### config.mk
export PLATFORM = ihp-sg13g2
export DESIGN_NAME = rf_wb_arbiter_flat
export DESIGN_NICKNAME = d
export VERILOG_FILES = /design/src/rtl/rf_wb_arbiter_pkg.sv /design/src/rtl/rf_wb_arbiter_if.sv /design/src/rtl/rf_wb_fifo.sv /design/src/rtl/rf_wb_arbiter.sv /design/src/flat_wrapper.sv
export SDC_FILE = /design/constraint.sdc
export NUM_CORES = 1
export LEC_CHECK = 0
export ABC_AREA = 1
export BUFFER_PORTS_ARGS = -buffer_cell sg13g2_buf_2
export CAP_MARGIN = 15
export CORE_MARGIN = 25
export CORE_UTILIZATION = 56
export DETAILED_ROUTE_END_ITERATION = 8
export MAX_ROUTING_LAYER = Metal4
export PLACE_DENSITY = 0.83
export SYNTH_ARGS = -nofsm -noshare
export SYNTH_HDL_FRONTEND = slang
export SYNTH_SLANG_ARGS = --single-unit
### constraint.sdc
create_clock -name clk -period 1.7 [get_ports clk]
set_clock_uncertainty 0.15 [all_clocks]
set_input_delay 0.34 -clock clk [delete_from_list [all_inputs] [get_ports clk]]
set_output_delay 0.34 -clock clk [all_outputs]
set_load 0.01 [all_outputs]
### src/rtl/rf_wb_arbiter_pkg.sv
// rtl/rf_wb_arbiter_pkg.sv - shared widths and MDU result entry type for the RF write arbiter
package rf_wb_arbiter_pkg;

    localparam int REG_W  = 5;
    localparam int DATA_W = 32;

    typedef struct packed {
        logic [REG_W-1:0]  a3;
        logic [DATA_W-1:0] wd;
        logic [DATA_W-1:0] pc;
    } mdu_entry_t;

endpackage

### src/rtl/rf_wb_arbiter_if.sv
// rtl/rf_wb_arbiter_if.sv - W-stage, MDU, decode and RF write-port signal bundle
interface rf_wb_arbiter_if;
    import rf_wb_arbiter_pkg::*;

    logic              wb_we;
    logic [REG_W-1:0]  wb_a3;
    logic [DATA_W-1:0] wb_wd;
    logic [DATA_W-1:0] wb_pc;
    logic              mdu_issue;
    logic [REG_W-1:0]  mdu_issue_a3;
    logic              mdu_valid;
    logic [REG_W-1:0]  mdu_a3;
    logic [DATA_W-1:0] mdu_wd;
    logic [DATA_W-1:0] mdu_pc;
    logic              mdu_ready;
    logic [REG_W-1:0]  dec_a1;
    logic [REG_W-1:0]  dec_a2;
    logic [REG_W-1:0]  dec_a3;
    logic              dec_stall;
    logic              wb_stall;
    logic              RFWe;
    logic [REG_W-1:0]  A3;
    logic [DATA_W-1:0] RF_WD;
    logic [DATA_W-1:0] WPC;

    modport master (
        output wb_we, wb_a3, wb_wd, wb_pc,
        output mdu_issue, mdu_issue_a3, mdu_valid, mdu_a3, mdu_wd, mdu_pc,
        output dec_a1, dec_a2, dec_a3,
        input  mdu_ready, dec_stall, wb_stall, RFWe, A3, RF_WD, WPC
    );

    modport slave (
        input  wb_we, wb_a3, wb_wd, wb_pc,
        input  mdu_issue, mdu_issue_a3, mdu_valid, mdu_a3, mdu_wd, mdu_pc,
        input  dec_a1, dec_a2, dec_a3,
        output mdu_ready, dec_stall, wb_stall, RFWe, A3, RF_WD, WPC
    );

endinterface

### src/rtl/rf_wb_fifo.sv
// rtl/rf_wb_fifo.sv - MDU result FIFO with wrap-around pointers, occupancy count and head peek
module rf_wb_fifo
    import rf_wb_arbiter_pkg::*;
#(
    parameter int DEPTH = 2
) (
    input  logic       clk,
    input  logic       reset,
    input  logic       push,
    input  mdu_entry_t push_data,
    input  logic       pop,
    output mdu_entry_t head,
    output logic       full,
    output logic       empty
);

    localparam int AW = $clog2(DEPTH);
    localparam int CW = $clog2(DEPTH + 1);
    localparam logic [CW-1:0] FULL_CNT = CW'(DEPTH);

    mdu_entry_t     mem [DEPTH];
    logic [AW-1:0]  wr_ptr;
    logic [AW-1:0]  rd_ptr;
    logic [CW-1:0]  count;
    logic           do_push;
    logic           do_pop;

    assign full    = (count == FULL_CNT);
    assign empty   = (count == '0);
    assign head    = mem[rd_ptr];
    assign do_push = push && !full;
    assign do_pop  = pop && !empty;

    // Power-of-two depth lets the pointers wrap naturally.
    always_ff @(posedge clk) begin
        if (reset) begin
            wr_ptr <= '0;
            rd_ptr <= '0;
            count  <= '0;
        end else begin
            if (do_push) begin
                mem[wr_ptr] <= push_data;
                wr_ptr      <= wr_ptr + 1'b1;
            end
            if (do_pop) begin
                rd_ptr <= rd_ptr + 1'b1;
            end
            if (do_push && !do_pop) begin
                count <= count + 1'b1;
            end else if (!do_push && do_pop) begin
                count <= count - 1'b1;
            end
        end
    end

endmodule

### src/rtl/rf_wb_arbiter.sv
// rtl/rf_wb_arbiter.sv - RF write-port arbiter between W stage and buffered MDU results
module rf_wb_arbiter
    import rf_wb_arbiter_pkg::*;
#(
    parameter int DEPTH  = 2,
    parameter int STARVE = 4
) (
    input  logic           clk,
    input  logic           reset,
    rf_wb_arbiter_if.slave bus
);

    localparam int SW = $clog2(STARVE + 1);
    localparam logic [SW-1:0] STARVE_MAX = SW'(STARVE);

    mdu_entry_t     head;
    mdu_entry_t     push_data;
    logic           full;
    logic           empty;
    logic           push;
    logic           deq;
    logic           force_mdu;
    logic           wb_req;
    logic [SW-1:0]  starve;
    logic [31:0]    busy;
    logic [31:0]    busy_next;

    assign push_data     = '{a3: bus.mdu_a3, wd: bus.mdu_wd, pc: bus.mdu_pc};
    assign bus.mdu_ready = !reset && !full;
    assign push          = bus.mdu_valid && bus.mdu_ready;
    assign force_mdu     = full && (starve == STARVE_MAX);
    assign wb_req        = bus.wb_we && (bus.wb_a3 != '0);

    rf_wb_fifo #(.DEPTH(DEPTH)) u_fifo (
        .clk       (clk),
        .reset     (reset),
        .push      (push),
        .push_data (push_data),
        .pop       (deq),
        .head      (head),
        .full      (full),
        .empty     (empty)
    );

    // A head entry with a3==0 still takes its slot but never enables the write.
    always_comb begin
        deq          = 1'b0;
        bus.RFWe     = 1'b0;
        bus.A3       = '0;
        bus.RF_WD    = '0;
        bus.WPC      = '0;
        bus.wb_stall = 1'b0;
        if (!reset) begin
            if (force_mdu || (!wb_req && !empty)) begin
                deq          = 1'b1;
                bus.RFWe     = (head.a3 != '0);
                bus.A3       = head.a3;
                bus.RF_WD    = head.wd;
                bus.WPC      = head.pc;
                bus.wb_stall = force_mdu && wb_req;
            end else if (wb_req) begin
                bus.RFWe  = 1'b1;
                bus.A3    = bus.wb_a3;
                bus.RF_WD = bus.wb_wd;
                bus.WPC   = bus.wb_pc;
            end
        end
    end

    // A new issue to the same register outranks the clear from the draining write.
    always_comb begin
        busy_next = busy;
        if (deq && head.a3 != '0) begin
            busy_next[head.a3] = 1'b0;
        end
        if (bus.mdu_issue && bus.mdu_issue_a3 != '0) begin
            busy_next[bus.mdu_issue_a3] = 1'b1;
        end
        busy_next[0] = 1'b0;
    end

    always_ff @(posedge clk) begin
        if (reset) begin
            busy   <= '0;
            starve <= '0;
        end else begin
            busy <= busy_next;
            if (deq || !full) begin
                starve <= '0;
            end else if (starve != STARVE_MAX) begin
                starve <= starve + 1'b1;
            end
        end
    end

    assign bus.dec_stall = !reset && (busy[bus.dec_a1] | busy[bus.dec_a2] | busy[bus.dec_a3]);

endmodule

### src/flat_wrapper.sv
// flat-port wrapper written by rule: the top's interface ports become plain ports
module rf_wb_arbiter_flat import rf_wb_arbiter_pkg::*;
#(
    parameter int DEPTH  = 2,
    parameter int STARVE = 4
)
  (clk, reset, bus_wb_we, bus_wb_a3, bus_wb_wd, bus_wb_pc, bus_mdu_issue, bus_mdu_issue_a3, bus_mdu_valid, bus_mdu_a3, bus_mdu_wd, bus_mdu_pc, bus_dec_a1, bus_dec_a2, bus_dec_a3, bus_mdu_ready, bus_dec_stall, bus_wb_stall, bus_RFWe, bus_A3, bus_RF_WD, bus_WPC);
  rf_wb_arbiter_if bus_i ();
  input  logic clk;
  input  logic reset;
  input wire logic [$bits(bus_i.wb_we)-1:0] bus_wb_we;
  input wire logic [$bits(bus_i.wb_a3)-1:0] bus_wb_a3;
  input wire logic [$bits(bus_i.wb_wd)-1:0] bus_wb_wd;
  input wire logic [$bits(bus_i.wb_pc)-1:0] bus_wb_pc;
  input wire logic [$bits(bus_i.mdu_issue)-1:0] bus_mdu_issue;
  input wire logic [$bits(bus_i.mdu_issue_a3)-1:0] bus_mdu_issue_a3;
  input wire logic [$bits(bus_i.mdu_valid)-1:0] bus_mdu_valid;
  input wire logic [$bits(bus_i.mdu_a3)-1:0] bus_mdu_a3;
  input wire logic [$bits(bus_i.mdu_wd)-1:0] bus_mdu_wd;
  input wire logic [$bits(bus_i.mdu_pc)-1:0] bus_mdu_pc;
  input wire logic [$bits(bus_i.dec_a1)-1:0] bus_dec_a1;
  input wire logic [$bits(bus_i.dec_a2)-1:0] bus_dec_a2;
  input wire logic [$bits(bus_i.dec_a3)-1:0] bus_dec_a3;
  output wire logic [$bits(bus_i.mdu_ready)-1:0] bus_mdu_ready;
  output wire logic [$bits(bus_i.dec_stall)-1:0] bus_dec_stall;
  output wire logic [$bits(bus_i.wb_stall)-1:0] bus_wb_stall;
  output wire logic [$bits(bus_i.RFWe)-1:0] bus_RFWe;
  output wire logic [$bits(bus_i.A3)-1:0] bus_A3;
  output wire logic [$bits(bus_i.RF_WD)-1:0] bus_RF_WD;
  output wire logic [$bits(bus_i.WPC)-1:0] bus_WPC;
  assign bus_i.wb_we = bus_wb_we;
  assign bus_i.wb_a3 = bus_wb_a3;
  assign bus_i.wb_wd = bus_wb_wd;
  assign bus_i.wb_pc = bus_wb_pc;
  assign bus_i.mdu_issue = bus_mdu_issue;
  assign bus_i.mdu_issue_a3 = bus_mdu_issue_a3;
  assign bus_i.mdu_valid = bus_mdu_valid;
  assign bus_i.mdu_a3 = bus_mdu_a3;
  assign bus_i.mdu_wd = bus_mdu_wd;
  assign bus_i.mdu_pc = bus_mdu_pc;
  assign bus_i.dec_a1 = bus_dec_a1;
  assign bus_i.dec_a2 = bus_dec_a2;
  assign bus_i.dec_a3 = bus_dec_a3;
  assign bus_mdu_ready = bus_i.mdu_ready;
  assign bus_dec_stall = bus_i.dec_stall;
  assign bus_wb_stall = bus_i.wb_stall;
  assign bus_RFWe = bus_i.RFWe;
  assign bus_A3 = bus_i.A3;
  assign bus_RF_WD = bus_i.RF_WD;
  assign bus_WPC = bus_i.WPC;
  rf_wb_arbiter #(.DEPTH(DEPTH), .STARVE(STARVE)) u_core (.clk(clk), .reset(reset), .bus(bus_i));
endmodule
==> summary.txt, run 1 <==
Placed design
  – Placed cell area: 22400 um^2
  – DP Worst Slack: -225 ps
  – Routability cong.: 0.704
  – Port bufs: 235
  – DP Wirelength: 35100 um
  – Placed cells: 1822

Timing
  – RSZ-0062 raised after global routing: yes
  – Final hold viol count: 0
  – Setup ws final: -344 ps
  – Slew @ Worst Pin: 423 ps
  – Setup TNS: -19060 ps
  – Max-fanout violation count: 1
  – Hold Slack: 17.9 ps
  – Fin. max-slew vios: 0
  – Achievable frequency: 489 MHz
  – Max_slew headroom: 0.831
  – Fin crit share: 1.20
  – Setup violators final: 71
  – Minimum period implied by the final worst setup slack: 2040 ps

Die
  – Die Y: 230 um
  – Io pins: 236
  – Die X: 230 um
  – Core footprint: 31800 um^2
  – Die area: 52800 um^2
  – # rows: 47
  – N_taps: 0
  – Initial Util: 0.569

Detailed routing
  – Top layer in use: Metal4
  – Drt first pass iters: 5
  – Initial DRC Count: 829
  – Vias per std cell: 5.61
  – Metal3 Routed Length: 19000 um
  – Post-DR wirelength/cell: 25.0 um
  – Metal2 WL: 27100 um
  – Drt drc: 0
  – WL final: 49500 um
  – Vias post-DR: 11100
  – Metal4 WL post-DR: 3310 um
  – Post-DRT Antenna Nets: 0

CTS
  – CTS clk-pin slew, worst paths: 30 ps
  – TritonCTS clock tree: done
  – # H-tree levels: 5
  – Clock Tree Root: buf_8
  – CTS Buf Count: 49
  – Worst skew pair latency: 380 ps
  – Clock buffer depth: 3
  – Number of clock sinks: 177

Pwr
  – Comb power frac: 0.182
  – Sw frac: 0.218
  – Seq pwr share: 0.520
  – Switching Power: 3.06 mW
  – Worst vdd ir: 13.0 mV
  – Clock share of power: 0.298
  – Leak: 594 nW
  – Power Density: 541 nW/um^2
  – Overall Power: 14.0 mW
  – Cell Int Power: 11.0 mW

Critical path
  – Reg-to-reg startpoint: u_core.starve[1]
  – Critical-path top delay cell: dfrbpq_2
  – CP startpoint: u_core.starve[0]
  – Critical Path AT: 1550 ps
  – Crit path kind: reg -> out
  – Worst Path Required: 1210 ps
  – Critical path capture point type: output pin
  – Reg2Reg Depth: 13
  – Startpoint types: flip-flop
  – Critical path fanouts, max: 8
  – Crit path cell chain: nor2_2, nand4_1, nand3_1, buf_2, nor2_2, buf_8, buf_16, buf_16, nand2_1, o21ai_1, buf_2
  – Critical path's largest stage delay: 190 ps

GRT
  – Vias in the first global route: 10700
  – Largest net degree at the start of global routing: 17
  – Gr ovfl total: 0
  – Global-route wire length before repair: 71900 um
  – GRT Total Usage: 0.162
  – Initial antenna violation count: 0

Final layout
  – Fill cells: 1219
  – Cell area after layout: 25900 um^2
  – NumNets Final: 2129
  – # diodes: 0
  – Fin cells: 1979
  – Final Util: 0.815
  – Layout cell share with drive strength beyond 1: 0.242
  – Area Growth Syn to Fin: 43.3%

Synthesis
  – Post-Syn Instances: 1330
  – Mapped Area: 18100 um^2
  – XOR/XNOR Fraction of Synth Area: 0.00321
  – Sequential area share after synthesis: 0.479
  – Main combinational cell family by area after synthesis: simple AND/OR/NAND/NOR gates
  – Synth warnings: 1
  – Register bit count reported by yosys: 177
  – Simple-gate share of the synthesized area: 0.257
  – Compound-Gate Fraction of Synth Area: 0.173
  – Mux share of post-synthesis cell area: 0
  – Syn Area/Cell: 13.6 um^2
  – Count of cell types in the netlist: 29

Hold path
  – Hold depth: 3
  – Hold path start: bus_mdu_wd[27]
  – Type of the worst min-delay path: in -> reg

Run
  – Max-cap violations: 0

Run status
  – Failing checks: max-fanout violations, negative setup slack
  – Outcome: finished, violations left
## registers in the layout (all words and copies together) (netlist names), named ones only
name and cells:
u_core.busy 31, u_core.u_fifo.wr_ptr 1, u_core.starve 3, u_core.u_fifo.rd_ptr 1, u_core.u_fifo.count 2, u_core.u_fifo.mem 138
## critical path: cells and delay by family (launching register included)
| kind | cells | cell delay, ps |
|---|---|---|
| and+or+nand+nor | 5 | 380 |
| DFF | 1 | 190 |
| buffers and inverters | 5 | 530 |
| AOI/OAI and AO/OA | 1 | 70 |
## per-layer routing
metal,vias up,GRT usage
Metal1,5541,-
Metal2,5040,0.315
Metal3,531,0.164
Metal4,0,0.00645
Metal5,-,-
## path summary, 6_finish.rpt
kind                                    to  slack (ps)
setup / recovery              bus_RF_WD[4]        -340
hold / removal    u_core.u_fifo.mem[1][59]          20
setup reg to reg           u_core.busy[20]           0
hold reg to reg   u_core.u_fifo.mem[0][12]         140
## synth_stat cells, drive strengths merged
library cell,instances,share of area
nand3,88,0.044
nor2,102,0.042
a21oi,116,0.061
inv,138,0.042
tiehi,1,0.00040
nand2,302,0.12
nor2b,5,0.0027
nand2b,76,0.039
dfrbpq,177,0.48
and2,1,0.00050
a21o,1,0.00070
xor2,2,0.0016
nor3,8,0.0044
o21ai,223,0.11
nor4,4,0.0024
buf,83,0.045
xnor2,2,0.0016
nand4,1,0.00060
## cell type report
cell class | instances | area [um^2] | share of cell area
Sequential cell | 177 | 8720 | 0.336
Multi-Input combinational cell | 931 | 8020 | 0.309
Timing Repair Buffer | 492 | 5500 | 0.212
Clock buffer | 49 | 1500 | 0.0580
Tie cell | 177 | 1280 | 0.0495
Inverter | 138 | 827 | 0.0319
Clock inverter | 15 | 81.6 | 0.00315
## layout by cell type, fill, tap and decap left out, types with 10 or more instances in the layout
cell type / instances
nand2_2: 38
inv_1: 127
dlygate4sd3_1: 63
nor2_2: 10
inv_2: 18
buf_1: 121
nor2_1: 92
buf_4: 13
dfrbpq_1: 148
a21oi_1: 104
o21ai_1: 223
a21oi_2: 12
buf_16: 28
nand2_1: 264
nand3_1: 88
nand2b_1: 72
buf_8: 53
buf_2: 263
tiehi: 177
dfrbpq_2: 29
## power groups by stage
stage | Clock [mW] | Sequential (mW) | Combinational, mW
final | 4.18 | 7.29 | 2.55
after global routing | 4.40 | 7.35 | 2.80
after CTS | 4.20 | 7.27 | 2.41
after detailed placement | 0 | 7.30 | 2.23
after global placement | 0 | 7.27 | 2.15
after floorplan | 0 | 7.20 | 1.48
## repair_timing
item | in CTS | in global routing
setup buffers | 17 | 15
gates resized for setup | 93 | 53
endpoints found under the setup margin | 84 | 104
gates cloned | 0 | 0
hold endpoints to repair | 88 | 10
hold buffers | 54 | 9
pin swaps | 19 | 23
## logic make-up after synthesis
logic type             after synthesis
other                                1
AO/OA/AOI/OAI                      340
buffers and inverters              221
AND/OR/NAND/NOR                    587
flip-flops                         177
XOR/XNOR                             4
Note: power is estimated with default switching activity, not from simulation.
==> inputs of run 2 (changes only) <==
- ABC_AREA: 1 -> not set
- CORE_UTILIZATION: 56 -> 55
- CTS_CLUSTER_SIZE: not set -> 4
- PLACE_DENSITY: 0.83 -> 0.82
==> summary.txt, run 2 <==
Critical path
  – Critical path capture point type: output pin (unchanged)
  – Startpoint types: flip-flop (unchanged)
  – Worst Path Required: 1210 ps (about the same)
  – Reg-to-reg startpoint: u_core.u_fifo.count[0] (was u_core.starve[1])
  – Critical Path AT: 1630 ps (was 1550 ps)
  – Crit path kind: reg -> out (unchanged)
  – Critical path fanouts, max: 8 (unchanged)
  – Reg2Reg Depth: 10 (was 13)
  – FF-to-FF End: u_core.busy[7] (was u_core.busy[20])
  – R2r setup slk: -50 ps (was 0 ps)
  – CP startpoint: u_core.u_fifo.count[0] (was u_core.starve[0])

Placed design
  – Placed cells: 1410 (was 1822)
  – DP Wirelength: 31800 um (was 35100 um)
  – Routability cong.: 0.743 (was 0.704)
  – Port bufs: 235 (unchanged)
  – DP Worst Slack: -243 ps (was -225 ps)

Pwr
  – Leak: 615 nW (was 594 nW)
  – Worst vdd ir: 9.89 mV (was 13.0 mV)
  – Power Density: 546 nW/um^2 (was 541 nW/um^2)
  – Overall Power: 13.3 mW (was 14.0 mW)

Synthesis
  – Commonest cells in the netlist: dfrbpq_1 (177), mux2_1 (146), nand2_1 (116) (was nand2_1 (301), o21ai_1 (223), dfrbpq_1 (177))
  – Synth warnings: 1 (unchanged)
  – Sequential area share after synthesis: 0.503 (was 0.479)
  – Area contributors post-synth: dfrbpq_1 (50%), mux2_1 (15%), o21ai_1 (5.7%) (was dfrbpq_1 (48%), nand2_1 (12%), o21ai_1 (11%))
  – Count of cell types in the netlist: 31 (was 29)
  – Mapped Area: 17200 um^2 (was 18100 um^2)
  – Largest area contributor in the netlist: dfrbpq_1 (unchanged)
  – Post-Syn Instances: 929 (was 1330)
  – Syn Area/Cell: 18.6 um^2 (was 13.6 um^2)
  – Yosys top cell area share: 0.503 (was 0.479)
  – Count leader, synth: dfrbpq_1 (was nand2_1)
  – Ys flop type: dfrbpq_1 (unchanged)
  – Register bit count reported by yosys: 177 (unchanged)

Timing
  – Achievable frequency: 471 MHz (was 489 MHz)
  – Max_slew headroom: 0.849 (was 0.831)
  – Final hold viol count: 0 (unchanged)
  – Setup ws final: -423 ps (was -344 ps)
  – Max-fanout violation count: 1 (unchanged)
  – Setup TNS: -25130 ps (was -19060 ps)
  – Fin crit share: 1.25 (was 1.20)
  – RSZ-0062 raised after global routing: yes (unchanged)
  – Hold Slack: 21.0 ps (was 17.9 ps)
  – Minimum period implied by the final worst setup slack: 2120 ps (was 2040 ps)
  – Slew @ Worst Pin: 378 ps (was 423 ps)
  – Setup violators final: 74 (was 71)
  – Fin. max-slew vios: 0 (unchanged)

Detailed routing
  – Drt first pass iters: 5 (unchanged)
  – Post-DRT Antenna Nets: 0 (unchanged)
  – Post-DR wirelength/cell: 27.9 um (was 25.0 um)
  – Vias per std cell: 5.65 (was 5.61)
  – Initial DRC Count: 564 (was 829)
  – Drt drc: 0 (unchanged)
  – Vias post-DR: 8733 (was 11100)
  – WL final: 43100 um (was 49500 um)

CTS
  – Clock Tree Root: buf_8 (unchanged)
  – Number of clock sinks: 177 (unchanged)
  – TritonCTS clock tree: done (unchanged)
  – CTS clk-pin slew, worst paths: 30 ps (about the same)
  – CTS Buf Count: 49 (unchanged)
  – # H-tree levels: 5 (unchanged)
  – Clock buffer depth: 3 (unchanged)
  – Worst skew pair latency: 370 ps (was 380 ps)

Die
  – Die Y: 227 um (was 230 um)
  – Io pins: 236 (unchanged)
  – Die area: 51600 um^2 (was 52800 um^2)
  – N_taps: 0 (unchanged)
  – # rows: 46 (was 47)
  – Initial Util: 0.562 (was 0.569)
  – Core footprint: 30700 um^2 (was 31800 um^2)
  – Die X: 227 um (was 230 um)

Final layout
  – Fill cells: 1156 (was 1219)
  – Layout cell share with drive strength beyond 1: 0.250 (was 0.242)
  – Area Growth Syn to Fin: 41.1% (was 43.3%)
  – Biggest register: u_core.u_fifo.mem (unchanged)
  – Top flop regs: u_core.u_fifo.mem x138, u_core.busy x31, u_core.starve x3 (unchanged)
  – Fin cells: 1546 (was 1979)
  – Commonest non-fill, non-tap cell in the layout: buf_2 (was nand2_1)
  – Max FFs per register: 138 (unchanged)
  – NumNets Final: 1696 (was 2129)
  – Commonest non-fill, non-tap cells in the layout: buf_2 (263), tiehi (177), dfrbpq_1 (155) (was nand2_1 (264), buf_2 (263), o21ai_1 (223))
  – # diodes: 0 (unchanged)

Hold path
  – Hold path start: bus_mdu_pc[12] (was bus_mdu_wd[27])
  – Type of the worst min-delay path: in -> reg (unchanged)
  – Hold path endpoint: u_core.u_fifo.mem[0][12] (was u_core.u_fifo.mem[1][59])
  – Hold depth: 2 (was 3)

GRT
  – Global-route wire length before repair: 62300 um (was 71900 um)
  – Gr ovfl total: 0 (unchanged)
  – GRT Total Usage: 0.146 (was 0.162)
  – Largest net degree at the start of global routing: 17 (unchanged)
  – Vias in the first global route: 8914 (was 10700)
  – Initial antenna violation count: 0 (unchanged)

Run status
  – Outcome: finished, violations left (unchanged)
  – Failing checks: max-fanout violations, negative setup slack (unchanged)

Run
  – Max-cap violations: 0 (unchanged)
-- run 2: kinds of logic (layout without fill, tap and decap cells) --
| family | Yosys count | count (layout) | synth area share |
|---|---|---|---|
| AND/OR/NAND/NOR | 270 | 270 | 0.133 |
| AO/OA/AOI/OAI | 225 | 225 | 0.121 |
| buffers and inverters | 86 | 527 | 0.0420 |
| other | 1 | 177 | 0.000421 |
| multiplexers | 166 | 166 | 0.198 |
| XOR/XNOR | 4 | 4 | 0.00337 |
| flip-flops | 177 | 177 | 0.503 |
-- run 2: area by class of cell --
class	instances	area, um^2	area share
Sequential cell	177	8710	0.358
Multi-Input combinational cell	665	7890	0.324
Timing Repair Buffer	450	4790	0.197
Clock buffer	49	1500	0.0618
Tie cell	177	1280	0.0528
Clock inverter	15	81.6	0.00336
Inverter	13	70.8	0.00291
-- run 2: worst max path at each step --
stage / to / slack (ps) / depth (start not counted)
CTS: bus_WPC[18] / -390 / 9
detailed placement: bus_WPC[30] / -240 / 9
global route: bus_WPC[30] / -540 / 9
finish: bus_WPC[18] / -420 / 9
global placement: bus_WPC[6] / -200 / 10
floorplan: bus_dec_stall / -1 / 7
-- run 2: repair_timing --
item	in CTS	in global routing
setup buffers	18	9
gates resized for setup	32	22
endpoints found under the setup margin	71	104
pin swaps	31	26
hold endpoints to repair	34	30
hold buffers	26	22
-- run 2: per-layer routing --
layer,global-route usage,vias to the layer above,routed length [um]
Metal1,-,4467,-
Metal2,0.274,3982,23500
Metal3,0.157,284,17700
Metal4,0.00221,0,1930
Metal5,-,-,0
-- run 2: critical path: stages, from the launching register on --
cell and delay [ps]:
dfrbpq_1 170, nand2b_2 110, nor4_2 160, nor2_2 60
or3_1 220, buf_8 110, buf_16 80, buf_16 70
o21ai_1 140, buf_2 130
-- run 2: stage by stage --
step                      cell area, um^2  utilization
after detailed placement            21500        0.699
final                               24300        0.792
after global routing                24300        0.792
after global placement              21500        0.699
after floorplan                     18500            -
after CTS                           23700        0.773
-- run 2: power breakdown --
part	switching, mW	internal, mW	total [mW]
Clock	1.36	2.82	4.18
Combinational	0.836	1.12	1.96
Sequential	0.343	6.82	7.16
==> inputs of run 3 (changes only) <==
- BUFFER_PORTS_ARGS: -buffer_cell sg13g2_buf_2 -> not set
- DONT_BUFFER_PORTS: not set -> 1
- PLACE_DENSITY: 0.82 -> 0.73
==> summary.txt, run 3 (same netlist as run 2, synthesis figures left out) <==
Placed design
  – DP Wirelength: 29400 um (was 31800 um)
  – DP Worst Slack: -287 ps (was -243 ps)
  – Routability cong.: 0.735 (was 0.743)
  – Placed cells: 1147 (was 1410)
  – Placed cell area: 19000 um^2 (was 21500 um^2)
  – Port bufs: 0 (was 235)

Hold path
  – Type of the worst min-delay path: in -> reg (unchanged)

Timing
  – Fin crit share: 1.23 (was 1.25)
  – Max_slew headroom: 0.762 (was 0.849)
  – Max-fanout violation count: 2 (was 1)
  – Setup ws final: -395 ps (was -423 ps)
  – Fin. max-slew vios: 0 (unchanged)
  – Achievable frequency: 477 MHz (was 471 MHz)
  – Setup violators final: 91 (was 74)
  – Minimum period implied by the final worst setup slack: 2090 ps (was 2120 ps)
  – RSZ-0062 raised after global routing: yes (unchanged)
  – Slew @ Worst Pin: 598 ps (was 378 ps)
  – Final hold viol count: 0 (unchanged)

Critical path
  – Reg-to-reg startpoint: u_core.u_fifo.count[0] (unchanged)
  – FF-to-FF End: u_core.busy[5] (was u_core.busy[7])
  – R2r setup slk: -100 ps (was -50 ps)
  – Crit path kind: reg -> out (unchanged)
  – Worst Path Required: 1210 ps (about the same)
  – Critical Path AT: 1600 ps (was 1630 ps)
  – Reg2Reg Depth: 12 (was 10)
  – CP startpoint: u_core.u_fifo.count[0] (unchanged)
  – Setup crit end: bus_WPC[11] (was bus_WPC[18])
  – Critical path fanouts, max: 8 (unchanged)
  – Critical path capture point type: output pin (unchanged)
  – Startpoint types: flip-flop (unchanged)

Detailed routing
  – Vias per std cell: 5.99 (was 5.65)
  – Drt first pass iters: 4 (was 5)
  – Post-DR wirelength/cell: 30.7 um (was 27.9 um)
  – Vias post-DR: 7863 (was 8733)
  – Post-DRT Antenna Nets: 0 (unchanged)
  – Drt drc: 0 (unchanged)
  – Initial DRC Count: 397 (was 564)
  – WL final: 40200 um (was 43100 um)

GRT
  – Gr ovfl total: 0 (unchanged)
  – Initial antenna violation count: 0 (unchanged)
  – GRT Total Usage: 0.137 (was 0.146)
  – Vias in the first global route: 8045 (was 8914)
  – Largest net degree at the start of global routing: 44 (was 17)
  – Global-route wire length before repair: 58300 um (was 62300 um)

Final layout
  – Commonest non-fill, non-tap cells in the layout: tiehi (177), dfrbpq_1 (163), mux2_1 (146) (was buf_2 (263), tiehi (177), dfrbpq_1 (155))
  – Fin cells: 1312 (was 1546)
  – NumNets Final: 1462 (was 1696)
  – Max FFs per register: 138 (unchanged)
  – Layout cell share with drive strength beyond 1: 0.130 (was 0.250)
  – Biggest register: u_core.u_fifo.mem (unchanged)
  – Top flop regs: u_core.u_fifo.mem x138, u_core.busy x31, u_core.starve x3 (unchanged)
  – Commonest non-fill, non-tap cell in the layout: tiehi (was buf_2)
  – Final Util: 0.744 (was 0.792)
  – Area Growth Syn to Fin: 32.5% (was 41.1%)
  – # diodes: 0 (unchanged)
  – Cell area after layout: 22900 um^2 (was 24300 um^2)

CTS
  – Clock buffer depth: 3 (unchanged)
  – # H-tree levels: 5 (unchanged)
  – Worst skew pair latency: 370 ps (about the same)
  – TritonCTS clock tree: done (unchanged)
  – Clock Tree Root: buf_8 (unchanged)
  – CTS Buf Count: 49 (unchanged)
  – CTS clk-pin slew, worst paths: 30 ps (about the same)
  – Number of clock sinks: 177 (unchanged)

Die
  – Io pins: 236 (unchanged)
  – Die area: 51600 um^2 (unchanged)
  – N_taps: 0 (unchanged)
  – # rows: 46 (unchanged)
  – Initial Util: 0.562 (unchanged)
  – Die Y: 227 um (unchanged)
  – Core footprint: 30700 um^2 (unchanged)
  – Die X: 227 um (unchanged)

Pwr
  – Leak: 692 nW (was 615 nW)
  – Worst vdd ir: 6.28 mV (was 9.89 mV)
  – Power Density: 574 nW/um^2 (was 546 nW/um^2)

Run status
  – Failing checks: max-fanout violations, negative setup slack (unchanged)
  – Outcome: finished, violations left (unchanged)

Run
  – Max-cap violations: 0 (unchanged)
run 3: cell count changes in the layout (fill, tap and decap cells not counted), sizes merged:
cell / change
dlygate4sd3: +29
buf: -263
run 3: report_power, final:
group	switching [mW]	total [mW]	internal (mW)
Sequential	0.328	7.15	6.82
Clock	1.35	4.17	2.82
Combinational	0.761	1.80	1.04
Total	2.44	13.1	10.7
run 3: cell type report:
cell class | instances | area (um^2)
sequential | 177 | 8700
clock inverter | 15 | 81.6
clock buffer | 49 | 1500
inverter | 13 | 70.8
fill | 1229 | 7860
tie | 177 | 1280
timing repair buffer | 216 | 3240
multi-input combinational | 665 | 7980
run 3: metal layers:
| layer | vias to the layer above | global-route usage | routed length [um] |
|---|---|---|---|
| Metal1 | 3999 | - | - |
| Metal3 | 213 | 0.157 | 17700 |
| Metal2 | 3651 | 0.249 | 21300 |
| Metal5 | - | - | 0 |
| Metal4 | 0 | 0.000767 | 1240 |
run 3: through the flow:
stage                     hold slack, ps  setup TNS (ps)  power, mW
after floorplan                      142           -1.49       8.30
after global placement               156          -13430       8.65
after detailed placement             158          -14720       8.71
after CTS                           -120          -30280       13.1
after global routing                6.49          -34090       13.6
final                               40.1          -23890       13.1
run 3: worst min-delay path by stage:
| stage | start | end | slack (ps) | cells after the start |
|---|---|---|---|---|
| finish | bus_mdu_issue_a3[4] | u_core.busy[4] | 40 | 3 |
| global route | bus_mdu_issue_a3[4] | u_core.busy[4] | 6 | 3 |
| CTS | reset | u_core.busy[15] | -120 | 1 |
| detailed placement | u_core.u_fifo.mem[0][55] | u_core.u_fifo.mem[0][55] | 160 | 1 |
| global placement | u_core.u_fifo.mem[0][22] | u_core.u_fifo.mem[0][22] | 160 | 1 |
| floorplan | u_core.starve[0] | u_core.starve[0] | 140 | 1 |
run 3: worst max-delay path: stages, from the launching register on:
cell and delay, ps:
dfrbpq_1 170, nand2b_2 110, nor4_2 90, buf_2 110
nor2_2 40, or3_1 150, buf_2 100, buf_8 90
buf_16 70, buf_16 70, o21ai_1 210
run 3: repair_timing:
item                                    4_1_cts  5_1_grt
resized for setup                            43       64
setup buffers                                12       14
hold endpoints to repair                    174       31
endpoints found under the setup margin       80      103
hold buffers                                 74        3
pin swaps                                    53       51
